--- config.mk ---
export PLATFORM = ihp-sg13g2
export DESIGN_NAME = fifo_ctrl
export DESIGN_NICKNAME = d
export VERILOG_FILES = /design/src/rtl/fifo_ctrl_pkg.sv /design/src/rtl/fifo_ctrl_counter.sv /design/src/rtl/fifo_ctrl.sv
export SDC_FILE = /design/constraint.sdc
export NUM_CORES = 1
export LEC_CHECK = 0
export ABC_CLOCK_PERIOD_IN_PS = 1100
export BUFFER_PORTS_ARGS = -buffer_cell sg13g2_buf_1
export CAP_MARGIN = 5
export CORE_AREA = 20 20 83 86
export CTS_CLUSTER_SIZE = 6
export DETAILED_ROUTE_END_ITERATION = 16
export DIE_AREA = 0 0 103 106
export GPL_ROUTABILITY_DRIVEN = 0
export GPL_TIMING_DRIVEN = 0
export SLEW_MARGIN = 5
export SYNTH_ARGS = -nofsm -noshare
export SYNTH_HDL_FRONTEND = slang
export SYNTH_SLANG_ARGS = --single-unit
--- constraint.sdc ---
create_clock -name clk -period 1.1 [get_ports clk]
set_clock_uncertainty 0.05 [all_clocks]
set_input_delay 0.11 -clock clk [delete_from_list [all_inputs] [get_ports clk]]
set_output_delay 0.11 -clock clk [all_outputs]
set_load 0.01 [all_outputs]
--- src/rtl/fifo_ctrl_pkg.sv ---
// Shared definitions for the FIFO pointer/flag controller: pointer width,
// default depth and the status flag bundle.
package fifo_ctrl_pkg;

  localparam int unsigned DEF_AW = 4;
  localparam int unsigned DEPTH  = 2 ** DEF_AW;

  // Pointers carry one extra wrap bit so full and empty can be told apart.
  function automatic int unsigned ptr_w(input int unsigned aw);
    return aw + 1;
  endfunction

  typedef struct packed {
    logic full;
    logic empty;
    logic almost_full;
    logic almost_empty;
  } flags_t;

endpackage

--- src/rtl/fifo_ctrl_counter.sv ---
// Shared enable counter: K-bit up counter, wraps modulo 2^K, async reset.
module counter #(
  parameter int K = 5
) (
  input  logic         clk,
  input  logic         rst,
  input  logic         en,
  output logic [K-1:0] q
);

  always_ff @(posedge clk or posedge rst) begin
    if (rst) begin
      q <= '0;
    end else if (en) begin
      q <= q + K'(1);
    end
  end

endmodule

--- src/rtl/fifo_ctrl.sv ---
// Pointer and flag controller for the synchronous FIFO; drives the strobes
// and addresses of an external dual-port RAM with a registered read port.
module fifo_ctrl
  import fifo_ctrl_pkg::*;
#(
  parameter int AW     = 4,
  parameter int AF_THR = 12,
  parameter int AE_THR = 4
) (
  input  logic          clk,
  input  logic          rst,
  input  logic          wr_req,
  input  logic          rd_req,
  input  logic          clr_err,
  output logic          mem_we,
  output logic          mem_re,
  output logic [AW-1:0] waddr,
  output logic [AW-1:0] raddr,
  output logic          rd_valid,
  output logic          full,
  output logic          empty,
  output logic          almost_full,
  output logic          almost_empty,
  output logic [AW:0]   level,
  output logic          overflow,
  output logic          underflow
);

  localparam int PW = ptr_w(AW);

  logic [PW-1:0] wptr;
  logic [PW-1:0] rptr;
  logic          wr_acc;
  logic          rd_acc;
  flags_t        flags;

  // Handshake: a request is accepted in the cycle it is presented if the
  // accept term is high; a rejected request is dropped (never queued) and
  // raises the matching sticky error. Nothing is accepted while rst is high.
  assign wr_acc = wr_req & ~rst & (~flags.full | rd_req);
  assign rd_acc = rd_req & ~rst & ~flags.empty;

  counter #(.K(PW)) u_wcnt (
    .clk (clk),
    .rst (rst),
    .en  (wr_acc),
    .q   (wptr)
  );

  counter #(.K(PW)) u_rcnt (
    .clk (clk),
    .rst (rst),
    .en  (rd_acc),
    .q   (rptr)
  );

  // Flags depend only on the pointer registers, never on this cycle's requests.
  assign level              = wptr - rptr;
  assign flags.empty        = (wptr == rptr);
  assign flags.full         = (wptr[AW] != rptr[AW]) && (wptr[AW-1:0] == rptr[AW-1:0]);
  assign flags.almost_full  = (level >= PW'(AF_THR));
  assign flags.almost_empty = (level <= PW'(AE_THR));

  assign full         = flags.full;
  assign empty        = flags.empty;
  assign almost_full  = flags.almost_full;
  assign almost_empty = flags.almost_empty;

  assign mem_we = wr_acc;
  assign mem_re = rd_acc;
  assign waddr  = wptr[AW-1:0];
  assign raddr  = rptr[AW-1:0];

  // Set has priority over clear so an error in the clearing cycle is kept.
  always_ff @(posedge clk or posedge rst) begin
    if (rst) begin
      overflow  <= 1'b0;
      underflow <= 1'b0;
      rd_valid  <= 1'b0;
    end else begin
      overflow  <= (wr_req & ~wr_acc) | (overflow  & ~clr_err);
      underflow <= (rd_req & ~rd_acc) | (underflow & ~clr_err);
      rd_valid  <= rd_acc;
    end
  end

endmodule

* Yosys cells after proc, flatten, opt, wreduce, memory -nomap -nowiden *
Cells that the tools add are included.

word-level totals
  bits in registers = 13
  latch bits = 0
  RAM bits = 0
  ROM bits = 0
  output and inout bits = 22
  logic and storage cells = 31
  memories kept = 0

cells by class
  $add $sub $neg = 3
  multipliers = 0
  divide/modulo/power cells = 0
  $lt $le $gt $ge = 2
  equal/unequal tests = 3
  shifts and indexed selects = 0
  muxes and demuxes = 0
  bitwise operators = 17
  reductions and logical operators = 1

operators with widths
  kind                                                                count
  adder 5 x 1 -> 5 bit (second input constant)                        2
  bitwise AND 1 bit                                                   8
  NOT 1 bit                                                           6
  == test 5 bit                                                       1
  greater-or-equal comparator 5 x 4 -> 1 bit (second input constant)  1
  less-or-equal comparator 5 x 3 -> 1 bit (second input constant)     1
  subtractor 5 bit                                                    1
  == test 4 bit                                                       1
  bitwise OR 1 bit                                                    3
  logical AND 1 bit                                                   1
  != test 1 bit                                                       1

* Longest topological paths before layout *
Gate-level depths: netlist of the first run.

  depth after elaboration = 8
  gate-level depth with buffers = 5
  depth with buffers taken out = 5

* By module *
Synthesis of the first run repeated with hierarchy kept, for this count alone.

unflattened totals
  cell total of the unflattened synthesis = 74
  area total of the unflattened synthesis = 1,260.9 um^2

by module, submodules not included
  module     times used  cells each  area an instance (um^2)  sequential area each (um^2)
  counter    2           15          361.1                    244.9
  fifo_ctrl  1           44          538.8                    147.0

* Worst setup path after synthesis of the first run *
OpenSTA, ideal clock, no wires.

  kind = reg-to-output
  start point = register u_rcnt.q[0]
  end point = output port almost_empty
  arrival time = 937 ps
  data required time = 940 ps
  path slack = 3 ps
  cell stages (with the launch flop) = 6
  path buffers = 0
  cell sequence = dfrbpq_1 -> nor2b_2 -> a221oi_1 -> o21ai_1 -> nand3_1 -> a221oi_1

between the ends
  cells in the longest elaborated chain, start to end = 2

RTL lines
  what                                     RTL line                 RTL
  start: declaration                       fifo_ctrl_counter.sv:8   output logic [K-1:0] q
  start signal: assignment                 fifo_ctrl_counter.sv:15  q <= q + K'(1);
  subtractor 5 bit                         fifo_ctrl.sv:58          assign level = wptr - rptr;
  less-or-equal comparator 5 x 3 -> 1 bit  fifo_ctrl.sv:62          assign flags.almost_empty = (level <= PW'(AE_THR));
  end: declaration                         fifo_ctrl.sv:23          output logic almost_empty,

No other way between the ends.

* Worst setup path in the final report of the first run *
  start point = register u_rcnt.q[1]
  end point = output port almost_empty

The elaborated chain is that of the path after synthesis.

==> report_table.html, run 1 <==
<table>
<tr><th>Metric</th><th>Value</th></tr>
<tr><th colspan="2">STA</th></tr>
<tr><td>Final worst-path cycle share</td><td>1.24</td></tr>
<tr><td>Hold violation total from the final report</td><td>0</td></tr>
<tr><td>Worst-Margin Slew</td><td>approximately 180 ps</td></tr>
<tr><td>Setup violators final</td><td>18</td></tr>
<tr><td>RSZ-0062 raised after global routing</td><td>yes</td></tr>
<tr><td>Final Slew Violations</td><td>0</td></tr>
<tr><td>Worst slew slack as a fraction of its limit</td><td>0.928</td></tr>
<tr><td>Max-fanout violation count</td><td>0</td></tr>
<tr><td>Minimum clock period after layout</td><td>1360 ps</td></tr>
<tr><td>F_max</td><td>roughly 730 MHz</td></tr>
<tr><td>Worst path setup slack after routing</td><td>-265 ps</td></tr>
<tr><th colspan="2">Setup path</th></tr>
<tr><td>Startpoint Class</td><td>register</td></tr>
<tr><td>Worst reg2reg endpoint</td><td>u_rcnt.q[3]</td></tr>
<tr><td>Crit path kind</td><td>register to output pin</td></tr>
<tr><td>Number of cells traversed by the worst register-to-register path</td><td>6</td></tr>
<tr><td>Startpoint of the most critical register-to-register path</td><td>u_rcnt.q[3]</td></tr>
<tr><td>Required time of the worst setup path</td><td>940 ps</td></tr>
<tr><td>Data arrival, critical path</td><td>1200 ps</td></tr>
<tr><td>Delay of the slowest critical-path stage</td><td>210 ps</td></tr>
<tr><td>Worst setup path end</td><td>almost_empty</td></tr>
<tr><td>Reg-to-reg setup timing slack</td><td>-70 ps</td></tr>
<tr><td>Most prevalent standard cell on the critical path</td><td>a221oi_1</td></tr>
<tr><td>Type of element capturing the critical path</td><td>output pin</td></tr>
<tr><td>Worst Path Max Fanout</td><td>4</td></tr>
<tr><td>Library cell contributing the largest single delay on the critical path</td><td>dfrbpq_2</td></tr>
<tr><td>Series of cell instances along the critical path</td><td>nand2b_1, a221oi_1, o21ai_1, a21o_1, a221oi_1, buf_2</td></tr>
<tr><td>Startpoint of the worst setup timing path</td><td>u_rcnt.q[1]</td></tr>
<tr><th colspan="2">Drt</th></tr>
<tr><td>Routed length per instance</td><td>slightly below 20 microns</td></tr>
<tr><td>DRT Metal2 WL</td><td>1.83 mm</td></tr>
<tr><td>Detail Route Antenna Nets</td><td>0</td></tr>
<tr><td>TritonRoute pass-1 iters</td><td>3</td></tr>
<tr><td>Amount of wire on Metal4 after detailed routing</td><td>0 microns</td></tr>
<tr><td>Residual DRC</td><td>0</td></tr>
<tr><td>Total Routed Length</td><td>around 2.8 mm</td></tr>
<tr><td>Via density per instance</td><td>4.87</td></tr>
<tr><td>Metal3 layer wire length in the routed design</td><td>~990 microns</td></tr>
<tr><td>First-iteration detailed-routing DRC count</td><td>25</td></tr>
<tr><td>Via Count</td><td>between 600 and 700</td></tr>
<tr><th colspan="2">Logic synthesis</th></tr>
<tr><td>#FFs+latches synth</td><td>13</td></tr>
<tr><td>Dominant cell by count in the synthesized netlist</td><td>xnor2_1</td></tr>
<tr><td>Yosys warnings</td><td>1</td></tr>
<tr><td>Synth area leaders</td><td>dfrbpq_1 (45%), xnor2_1 (14%), buf_1 (4.1%)</td></tr>
<tr><td>Combined area of all synthesized cells</td><td>1410 sq um</td></tr>
<tr><td>Top cells by instance count after synthesis</td><td>xnor2_1 (14), dfrbpq_1 (13), buf_1 (8)</td></tr>
<tr><td>Synthesized netlist cell count</td><td>87</td></tr>
<tr><td>Total nets after synthesis</td><td>just over 90</td></tr>
<tr><td>Post-synthesis sequential area ratio</td><td>0.452</td></tr>
<tr><td>Most used flip-flop cell after synthesis</td><td>dfrbpq_1</td></tr>
<tr><td>Area share of the leading cell type in the synthesized netlist</td><td>0.452</td></tr>
<tr><td>Distinct cell type count of the synthesized netlist</td><td>21</td></tr>
<tr><td>Synth area leader</td><td>dfrbpq_1</td></tr>
<tr><td>Mean Syn Cell Area</td><td>around 16 sq um</td></tr>
<tr><th colspan="2">Clocking</th></tr>
<tr><td>Clock tree root driver cell</td><td>buf_2</td></tr>
<tr><td>Clock tree from TritonCTS</td><td>done</td></tr>
<tr><td>Number of clock buffers inserted by TritonCTS</td><td>3</td></tr>
<tr><td>Clock transition at path regs</td><td>approximately 70 ps</td></tr>
<tr><td>Number of clock sinks</td><td>13</td></tr>
<tr><td>Max Buffers Root-to-Sink</td><td>2</td></tr>
<tr><td>H-tree depth</td><td>1</td></tr>
<tr><td>Worst-skew pair later-pin latency</td><td>between 150 and 200 ps</td></tr>
<tr><td>Number of buffers added to fix hold violations after cts</td><td>0</td></tr>
<tr><th colspan="2">GRT</th></tr>
<tr><td>Wire length of the first global-routing pass</td><td>around 4.5 mm</td></tr>
<tr><td>Maximum number of pins on one net before global-route repair</td><td>9</td></tr>
<tr><td>Metal4 track utilization from global routing</td><td>0</td></tr>
<tr><td>Number of antenna violations at the first check in global routing</td><td>0</td></tr>
<tr><td>Metal3 demand-to-capacity share in global routing</td><td>0.0481</td></tr>
<tr><td>Gr busiest metal</td><td>Metal2</td></tr>
<tr><td>Overflow left after global routing</td><td>0</td></tr>
<tr><td>GRT Util Overall</td><td>0.0378</td></tr>
<tr><td>Via count of the first global-routing pass</td><td>682</td></tr>
<tr><td>GR Util Metal2</td><td>0.113</td></tr>
<tr><th colspan="2">Die</th></tr>
<tr><td>Die ar.</td><td>approximately 11,000 sq um</td></tr>
<tr><td>Width of the die</td><td>between 100 and 150 microns</td></tr>
<tr><td>Well-tap cell count</td><td>0</td></tr>
<tr><td>Core area</td><td>between 3000 and 4000 sq um</td></tr>
<tr><td>Site Rows</td><td>16</td></tr>
<tr><td>Number of ports placed on the die boundary</td><td>27</td></tr>
<tr><td>Effective utilization at floorplan</td><td>0.373</td></tr>
<tr><td>Chip Height</td><td>106 microns</td></tr>
<tr><th colspan="2">Finish</th></tr>
<tr><td>Area growth, synth to finish</td><td>31.1%</td></tr>
<tr><td>Nets</td><td>between 100 and 150</td></tr>
<tr><td>Final core occ</td><td>0.489</td></tr>
<tr><td>Share of final-layout standard cells stronger than drive strength 1</td><td>0.183</td></tr>
<tr><td>Post-Layout Cell Count</td><td>about 140</td></tr>
<tr><td>Antenna diode count</td><td>0</td></tr>
<tr><th colspan="2">Flow run</th></tr>
<tr><td>Maximum Capacitance Violations</td><td>0</td></tr>
<tr><th colspan="2">Placement</th></tr>
<tr><td>Dpl hpwl</td><td>~2.2 mm</td></tr>
<tr><td>Number of buffers inserted by port buffering</td><td>26</td></tr>
<tr><td>Total placed cells including tap cells</td><td>115</td></tr>
<tr><th colspan="2">Status</th></tr>
<tr><td>Violated checks</td><td>negative setup slack</td></tr>
<tr><td>Result of the run</td><td>complete, but fails checks</td></tr>
<tr><th colspan="2">Worst hold path</th></tr>
<tr><td>Class of the worst hold path</td><td>primary input to register</td></tr>
</table>
==> worst min path at each step <==
| stage | slack, ps | start | end | depth (start not counted) |
|---|---|---|---|---|
| after floorplan | 170 | wr_req | overflow | 2 |
| after global placement | 230 | overflow | overflow | 2 |
| after detailed placement | 240 | overflow | overflow | 2 |
| after CTS | 60 | wr_req | overflow | 3 |
| after global routing | 60 | wr_req | overflow | 3 |
| final | 70 | wr_req | overflow | 3 |
==> what timing repair did <==
item                                    CTS  global route
resized for setup                        13             3
setup buffers                            17             6
pin swaps                                 8             6
hold endpoints to repair                  0             0
endpoints found under the setup margin   20            21
==> cell usage in the layout (no fill, tap or decap), drive strengths merged <==
cell,count
nand4,3
and4,1
inv,6
buf,62
a21oi,4
nand2b,5
a221oi,2
dfrbpq,13
nand2,6
a21o,2
nor2b,2
and2,4
o21ai,4
xnor2,14
nor2,4
or3,1
xor2,4
nand3,4
and3,1
==> worst max-delay path, delay by kind of cell (launching register included) <==
| kind | cells | cell delay [ps] |
|---|---|---|
| flip-flops | 1 | 210 |
| AO/OA/AOI/OAI | 4 | 600 |
| buffers and inverters | 1 | 120 |
| AND/OR/NAND/NOR | 1 | 100 |
==> layout make-up <==
class	instances	area, sq um
clock buffer	3	27.2
buffer	8	58.1
fill	244	1930
sequential	13	648
timing repair buffer	51	394
clock inverter	1	5.44
inverter	5	27.2
multi-input combinational	61	686
==> per-stage QoR <==
step | cell area [sq um] | setup slack, ps | hold WS, ps | TNS [ps]
after floorplan | 1410 | 2.66 | 170 | 0
after global placement | 1600 | -162 | 226 | -1110
after detailed placement | 1610 | -269 | 236 | -2760
after CTS | 1800 | -270 | 64.8 | -1530
after global routing | 1850 | -345 | 56.9 | -3180
final | 1850 | -265 | 71.5 | -1650
==> per-layer routing <==
metal | vias to the layer above | part of all wire
Metal3 | 0 | 0.35
Metal5 | - | 0
Metal1 | 401 | -
Metal4 | 0 | 0
Metal2 | 291 | 0.65
==> logic make-up (layout without fill, tap and decap cells) <==
group           Yosys count  after routing  share of synthesized area
buf+inv                  13             68                     0.0606
simple gates             31             31                      0.204
flops                    13             13                      0.452
compound gates           12             12                     0.0979
xor+xnor                 18             18                      0.186
==> state kept, by name, summed over array words and instances, names as in the netlist <==
signal	flops
u_wcnt.q	5
rd_valid	1
u_rcnt.q	5
underflow	1
overflow	1
Power of run 1 is not shown: default switching activity piles up to over one toggle a cycle in this logic, so the estimate is an artifact.
==> inputs of run 2 (changes only) <==
==> constraint.sdc (replaced) <==
create_clock -name clk -period 1.1 [get_ports clk]
set_clock_uncertainty 0.05 [all_clocks]
set_input_delay 0.165 -clock clk [delete_from_list [all_inputs] [get_ports clk]]
set_output_delay 0.165 -clock clk [all_outputs]
set_load 0.01 [all_outputs]
==> run 2 against run 1 <==
Compared with the run above:
- the run still ends with negative setup slack unresolved
- sequential share of layout area decreased by 1.9 points
- clock-buffer cell count unchanged
- core utilization increased by 3.1 points
- worst hold slack improved by 57 ps
- final cell count increased by 8.5%
- cell area increased by 6.4%
- global-route usage decreased by 0.13 points
- critical endpoint is now almost_full
- largest cell class unchanged
==> report_table.html, run 2 (synthesis gave the netlist of run 1 again) <==
<table>
<tr><th>Metric</th><th>Value</th></tr>
<tr><th colspan="2">Clocking</th></tr>
<tr><td>H-tree depth</td><td>1</td></tr>
<tr><td>Number of clock sinks</td><td>13</td></tr>
<tr><td>Clock transition at path regs</td><td>approximately 70 ps</td></tr>
<tr><td>Clock tree root driver cell</td><td>buf_2</td></tr>
<tr><td>Number of clock buffers inserted by TritonCTS</td><td>3</td></tr>
<tr><td>Worst-skew pair later-pin latency</td><td>between 150 and 200 ps</td></tr>
<tr><td>Clock tree from TritonCTS</td><td>done</td></tr>
<tr><td>Max Buffers Root-to-Sink</td><td>2</td></tr>
<tr><th colspan="2">Worst hold path</th></tr>
<tr><td>Hold path startpoint</td><td>wr_req</td></tr>
<tr><td>Worst hold path stage count</td><td>3</td></tr>
<tr><td>Worst Hold Path EP</td><td>overflow</td></tr>
<tr><td>Class of the worst hold path</td><td>primary input to register</td></tr>
<tr><th colspan="2">Die</th></tr>
<tr><td>Number of ports placed on the die boundary</td><td>27</td></tr>
<tr><td>Well-tap cell count</td><td>0</td></tr>
<tr><td>Core area</td><td>between 3000 and 4000 sq um</td></tr>
<tr><td>Site Rows</td><td>16</td></tr>
<tr><td>Chip Height</td><td>between 100 and 150 microns</td></tr>
<tr><td>Width of the die</td><td>approximately 100 microns</td></tr>
<tr><td>Die ar.</td><td>~11,000 sq um</td></tr>
<tr><td>Effective utilization at floorplan</td><td>0.373</td></tr>
<tr><th colspan="2">GRT</th></tr>
<tr><td>Via count of the first global-routing pass</td><td>between 600 and 700</td></tr>
<tr><td>Wire length of the first global-routing pass</td><td>~4.2 mm</td></tr>
<tr><td>Overflow left after global routing</td><td>0</td></tr>
<tr><td>GRT Util Overall</td><td>0.0364</td></tr>
<tr><td>Maximum number of pins on one net before global-route repair</td><td>9</td></tr>
<tr><td>Number of antenna violations at the first check in global routing</td><td>0</td></tr>
<tr><th colspan="2">STA</th></tr>
<tr><td>Worst slew slack as a fraction of its limit</td><td>0.909</td></tr>
<tr><td>RSZ-0062 raised after global routing</td><td>yes</td></tr>
<tr><td>Worst path setup slack after routing</td><td>-357 ps</td></tr>
<tr><td>Minimum clock period after layout</td><td>roughly 1500 ps</td></tr>
<tr><td>Hold Worst Slack</td><td>approximately 130 ps</td></tr>
<tr><td>Final worst-path cycle share</td><td>1.32</td></tr>
<tr><td>Setup violators final</td><td>21</td></tr>
<tr><td>Worst-Margin Slew</td><td>roughly 230 ps</td></tr>
<tr><td>Final Slew Violations</td><td>0</td></tr>
<tr><td>Hold violation total from the final report</td><td>0</td></tr>
<tr><td>Max-fanout violation count</td><td>0</td></tr>
<tr><td>F_max</td><td>686 MHz</td></tr>
<tr><th colspan="2">Finish</th></tr>
<tr><td>Post-route cell area</td><td>around 2000 sq um</td></tr>
<tr><td>Area growth, synth to finish</td><td>39.4%</td></tr>
<tr><td>Nets</td><td>160</td></tr>
<tr><td>Share of final-layout standard cells stronger than drive strength 1</td><td>0.208</td></tr>
<tr><td>Most common library cell in the layout ignoring fill and taps</td><td>buf_1</td></tr>
<tr><td>Final core occ</td><td>0.520</td></tr>
<tr><td>Biggest registers after layout</td><td>u_rcnt.q x5, u_wcnt.q x5</td></tr>
<tr><td>Most used cells in the layout excluding fill and tap cells</td><td>buf_1 (54), buf_2 (18), xnor2_1 (14)</td></tr>
<tr><td>Fill cell count</td><td>between 200 and 250</td></tr>
<tr><td>Antenna diode count</td><td>0</td></tr>
<tr><th colspan="2">Placement</th></tr>
<tr><td>Total cell area at the placement stage</td><td>~1600 sq um</td></tr>
<tr><td>Dpl hpwl</td><td>approximately 2.1 mm</td></tr>
<tr><td>Number of buffers inserted by port buffering</td><td>26</td></tr>
<tr><th colspan="2">Setup path</th></tr>
<tr><td>Reg-to-reg setup timing slack</td><td>-230 ps</td></tr>
<tr><td>Startpoint of the most critical register-to-register path</td><td>u_rcnt.q[1]</td></tr>
<tr><td>Type of element capturing the critical path</td><td>output pin</td></tr>
<tr><td>Startpoint Class</td><td>register</td></tr>
<tr><td>Required time of the worst setup path</td><td>880 ps</td></tr>
<tr><td>Worst reg2reg endpoint</td><td>u_wcnt.q[4]</td></tr>
<tr><td>Number of cells traversed by the worst register-to-register path</td><td>9</td></tr>
<tr><td>Worst Path Max Fanout</td><td>3</td></tr>
<tr><td>Data arrival, critical path</td><td>approximately 1200 ps</td></tr>
<tr><td>Crit path kind</td><td>register to output pin</td></tr>
<tr><th colspan="2">Drt</th></tr>
<tr><td>First-iteration detailed-routing DRC count</td><td>52</td></tr>
<tr><td>Total Routed Length</td><td>between 2 and 3 mm</td></tr>
<tr><td>Residual DRC</td><td>0</td></tr>
<tr><td>Via density per instance</td><td>roughly 4.7</td></tr>
<tr><td>TritonRoute pass-1 iters</td><td>4</td></tr>
<tr><td>Routed length per instance</td><td>a little under 20 microns</td></tr>
<tr><td>Via Count</td><td>731</td></tr>
<tr><td>Detail Route Antenna Nets</td><td>0</td></tr>
<tr><th colspan="2">Status</th></tr>
<tr><td>Result of the run</td><td>complete, but fails checks</td></tr>
<tr><td>Violated checks</td><td>negative setup slack</td></tr>
<tr><th colspan="2">Flow run</th></tr>
<tr><td>Maximum Capacitance Violations</td><td>0</td></tr>
</table>
-- run 2: layout make-up --
cell class | count | area (sq um) | area share
Clock buffer | 3 | 27.2 | 0.0139
Sequential cell | 13 | 651 | 0.332
Timing Repair Buffer | 63 | 508 | 0.259
Buffer | 8 | 58.1 | 0.0296
Inverter | 5 | 27.2 | 0.0139
Clock inverter | 1 | 5.44 | 0.00277
Multi-Input combinational cell | 61 | 686 | 0.349
-- run 2: worst max path at each step --
stage / startpoint / endpoint / slack [ps] / cells past startpoint
2_1_floorplan: u_rcnt.q[0] / almost_empty / -30 / 5
3_3_place_gp: u_rcnt.q[0] / almost_empty / -170 / 6
3_5_place_dp: rst / u_rcnt.q[4] / -350 / 8
4_1_cts: u_rcnt.q[1] / almost_empty / -330 / 6
5_1_grt: u_rcnt.q[1] / almost_empty / -450 / 6
6_report: u_rcnt.q[0] / almost_full / -360 / 7
-- run 2: routing by layer --
layer   track usage  wire [microns]
Metal4            0              24
Metal3       0.0494            1090
Metal2        0.105            1880
Metal5            0               0
-- run 2: critical path, cell delays in order, from the launching register on --
cell and delay, ps:
dfrbpq_2 210, nor2b_2 90, a221oi_1 230, o21ai_1 130
a21o_1 160, buf_1 80, a21o_1 100, buf_2 80
-- run 2: what timing repair did --
| item | CTS | global route |
|---|---|---|
| pin swaps | 7 | 12 |
| resized for setup | 10 | 10 |
| setup endpoints to repair | 20 | 23 |
| setup buffers | 11 | 24 |
| hold buffers | 0 | 0 |
-- run 2: stage by stage --
step	setup TNS (ps)	worst slack, ps	std cells
after floorplan	-33.2	-33.2	87
after global placement	-1350	-168	113
after detailed placement	-3770	-350	115
after CTS	-2850	-334	130
after global routing	-5600	-449	154
final	-3590	-357	154
Power of run 2 is left out for the same reason.
==> inputs of run 3 (changes only) <==
--- a/config.mk
+++ b/config.mk
@@ -9,7 +9,6 @@
 export BUFFER_PORTS_ARGS = -buffer_cell sg13g2_buf_1
 export CAP_MARGIN = 5
 export CORE_AREA = 20 20 83 86
-export CTS_CLUSTER_SIZE = 6
 export DETAILED_ROUTE_END_ITERATION = 16
 export DIE_AREA = 0 0 103 106
 export GPL_ROUTABILITY_DRIVEN = 0
==> constraint.sdc (replaced) <==
create_clock -name clk -period 1.1 [get_ports clk]
set_clock_uncertainty 0.05 [all_clocks]
set_input_delay 0.275 -clock clk [delete_from_list [all_inputs] [get_ports clk]]
set_output_delay 0.275 -clock clk [all_outputs]
set_load 0.01 [all_outputs]
==> run 3 against run 2 <==
Compared with the run above:
- the run still ends with negative setup slack unresolved
- cell area is 3.1% higher
- die area did not move
- final cell count fell by 4.5%
- largest cell class unchanged
- critical path depth stayed put
- sequential cell count is the same
- register-to-register slack about the same
==> report_table.html, run 3 (synthesis gave the netlist of run 1 again) <==
<table>
<tr><th>Metric</th><th>Value</th></tr>
<tr><th colspan="2">Finish</th></tr>
<tr><td>Fill cell count</td><td>between 200 and 250</td></tr>
<tr><td>Most used cells in the layout excluding fill and tap cells</td><td>buf_1 (39), buf_2 (22), xnor2_1 (14)</td></tr>
<tr><td>Share of final-layout standard cells stronger than drive strength 1</td><td>0.327</td></tr>
<tr><td>Nets</td><td>153</td></tr>
<tr><td>Antenna diode count</td><td>0</td></tr>
<tr><td>Area growth, synth to finish</td><td>43.7%</td></tr>
<tr><td>Biggest registers after layout</td><td>u_rcnt.q x5, u_wcnt.q x5</td></tr>
<tr><td>Final core occ</td><td>0.536</td></tr>
<tr><td>Most common library cell in the layout ignoring fill and taps</td><td>buf_1</td></tr>
<tr><th colspan="2">GRT</th></tr>
<tr><td>Via count of the first global-routing pass</td><td>around 750</td></tr>
<tr><td>Overflow left after global routing</td><td>0</td></tr>
<tr><td>GRT Util Overall</td><td>0.0423</td></tr>
<tr><td>Wire length of the first global-routing pass</td><td>between 4 and 5 mm</td></tr>
<tr><td>Maximum number of pins on one net before global-route repair</td><td>9</td></tr>
<tr><td>Number of antenna violations at the first check in global routing</td><td>0</td></tr>
<tr><th colspan="2">Clocking</th></tr>
<tr><td>Number of clock buffers inserted by TritonCTS</td><td>3</td></tr>
<tr><td>Clock tree root driver cell</td><td>buf_2</td></tr>
<tr><td>H-tree depth</td><td>1</td></tr>
<tr><td>Clock tree from TritonCTS</td><td>done</td></tr>
<tr><td>Worst-skew pair later-pin latency</td><td>between 150 and 200 ps</td></tr>
<tr><td>Number of clock sinks</td><td>13</td></tr>
<tr><td>Max Buffers Root-to-Sink</td><td>2</td></tr>
<tr><td>Clock transition at path regs</td><td>around 80 ps</td></tr>
<tr><th colspan="2">Drt</th></tr>
<tr><td>Residual DRC</td><td>0</td></tr>
<tr><td>Detail Route Antenna Nets</td><td>0</td></tr>
<tr><td>Via Count</td><td>~740</td></tr>
<tr><td>First-iteration detailed-routing DRC count</td><td>51</td></tr>
<tr><td>Total Routed Length</td><td>3.39 mm</td></tr>
<tr><td>Via density per instance</td><td>5.04</td></tr>
<tr><td>TritonRoute pass-1 iters</td><td>2</td></tr>
<tr><td>Routed length per instance</td><td>around 23 microns</td></tr>
<tr><th colspan="2">Setup path</th></tr>
<tr><td>Startpoint Class</td><td>register</td></tr>
<tr><td>Delay of the slowest critical-path stage</td><td>~210 ps</td></tr>
<tr><td>Crit path kind</td><td>register to output pin</td></tr>
<tr><td>Data arrival, critical path</td><td>about 1200 ps</td></tr>
<tr><td>Worst Path Max Fanout</td><td>4</td></tr>
<tr><td>Series of cell instances along the critical path</td><td>nand2b_1, a221oi_1, buf_1, or3_1, and3_1, a21o_1, buf_2</td></tr>
<tr><td>Required time of the worst setup path</td><td>between 700 and 800 ps</td></tr>
<tr><td>Type of element capturing the critical path</td><td>output pin</td></tr>
<tr><td>Buffers &amp; Inverters on Critical Path</td><td>2</td></tr>
<tr><td>Library cell contributing the largest single delay on the critical path</td><td>dfrbpq_2</td></tr>
<tr><td>Kind of cell with the highest combined delay on the critical path</td><td>simple AND/OR/NAND/NOR gates</td></tr>
<tr><td>Reg-to-reg setup timing slack</td><td>-220 ps</td></tr>
<tr><th colspan="2">Placement</th></tr>
<tr><td>Dpl hpwl</td><td>2.16 mm</td></tr>
<tr><td>Number of buffers inserted by port buffering</td><td>26</td></tr>
<tr><td>Worst slack, placed</td><td>-466 ps</td></tr>
<tr><th colspan="2">STA</th></tr>
<tr><td>F_max</td><td>approximately 650 MHz</td></tr>
<tr><td>Setup violators final</td><td>23</td></tr>
<tr><td>Hold Worst Slack</td><td>228 ps</td></tr>
<tr><td>Worst slew slack as a fraction of its limit</td><td>0.918</td></tr>
<tr><td>Max-fanout violation count</td><td>0</td></tr>
<tr><td>Final Slew Violations</td><td>0</td></tr>
<tr><td>Final worst-path cycle share</td><td>1.41</td></tr>
<tr><td>Hold violation total from the final report</td><td>0</td></tr>
<tr><td>RSZ-0062 raised after global routing</td><td>yes</td></tr>
<tr><td>Final setup TNS</td><td>-5380 ps</td></tr>
<tr><td>Worst-Margin Slew</td><td>around 210 ps</td></tr>
<tr><td>Minimum clock period after layout</td><td>roughly 1500 ps</td></tr>
<tr><td>Worst path setup slack after routing</td><td>-450 ps</td></tr>
<tr><th colspan="2">Status</th></tr>
<tr><td>Violated checks</td><td>negative setup slack</td></tr>
<tr><td>Result of the run</td><td>complete, but fails checks</td></tr>
<tr><th colspan="2">Die</th></tr>
<tr><td>Chip Height</td><td>roughly 110 microns</td></tr>
<tr><td>Die ar.</td><td>between 10,000 and 15,000 sq um</td></tr>
<tr><td>Width of the die</td><td>between 100 and 150 microns</td></tr>
<tr><td>Core area</td><td>around 3800 sq um</td></tr>
<tr><td>Well-tap cell count</td><td>0</td></tr>
<tr><td>Site Rows</td><td>16</td></tr>
<tr><td>Effective utilization at floorplan</td><td>0.373</td></tr>
<tr><td>Number of ports placed on the die boundary</td><td>27</td></tr>
<tr><th colspan="2">Flow run</th></tr>
<tr><td>Maximum Capacitance Violations</td><td>0</td></tr>
<tr><th colspan="2">Worst hold path</th></tr>
<tr><td>Class of the worst hold path</td><td>primary input to register</td></tr>
</table>
[run 3: what timing repair did]
| action | 4_1_cts | 5_1_grt |
|---|---|---|
| pin swaps | 12 | 19 |
| endpoints found under the hold margin | 0 | 0 |
| resized for setup | 30 | 20 |
| endpoints found under the setup margin | 22 | 25 |
| hold buffers | 0 | 0 |
| setup buffers | 23 | 12 |
[run 3: path summary, 6_finish.rpt]
kind,endpoint,startpoint,depth (start not counted)
hold / removal,overflow,wr_req,3
setup reg to reg,u_rcnt.q[4],u_rcnt.q[0],10
max in group asynchronous,overflow,rst,3
hold reg to reg,overflow,overflow,2
setup / recovery,almost_full,u_rcnt.q[1],7
min in group asynchronous,u_rcnt.q[2],rst,2
[run 3: metrics by stage]
step / std cells / area [sq um]
6_report: 147 / 2020
5_1_grt: 147 / 2020
4_1_cts: 141 / 1910
3_3_place_gp: 113 / 1610
3_5_place_dp: 115 / 1620
2_1_floorplan: 87 / 1420
[run 3: final cells by class]
cell class	count	area, sq um	area share
repair buffers	57	546	0.270
clock buffers	3	27.2	0.0135
flip-flops and latches	13	651	0.322
plain buffers	7	50.8	0.0251
clock inverters	1	5.44	0.00269
inverters	5	30.8	0.0152
multi-input cells	61	711	0.352
[run 3: worst register-to-register path: cells and delay by family, from the launching register on]
kind / cells / stage delay, ps
simple gates: 2 / 250
flops: 1 / 210
compound gates: 1 / 90
xor+xnor: 2 / 180
buf+inv: 5 / 410
[run 3: routing by layer]
metal | track usage | wire, microns | up-vias
Metal5 | 0 | 0 | -
Metal4 | 0 | 10 | 0
Metal3 | 0.0550 | 1170 | 4
Metal1 | - | - | 411
Metal2 | 0.125 | 2210 | 326
Power of run 3 is left out for the same reason.
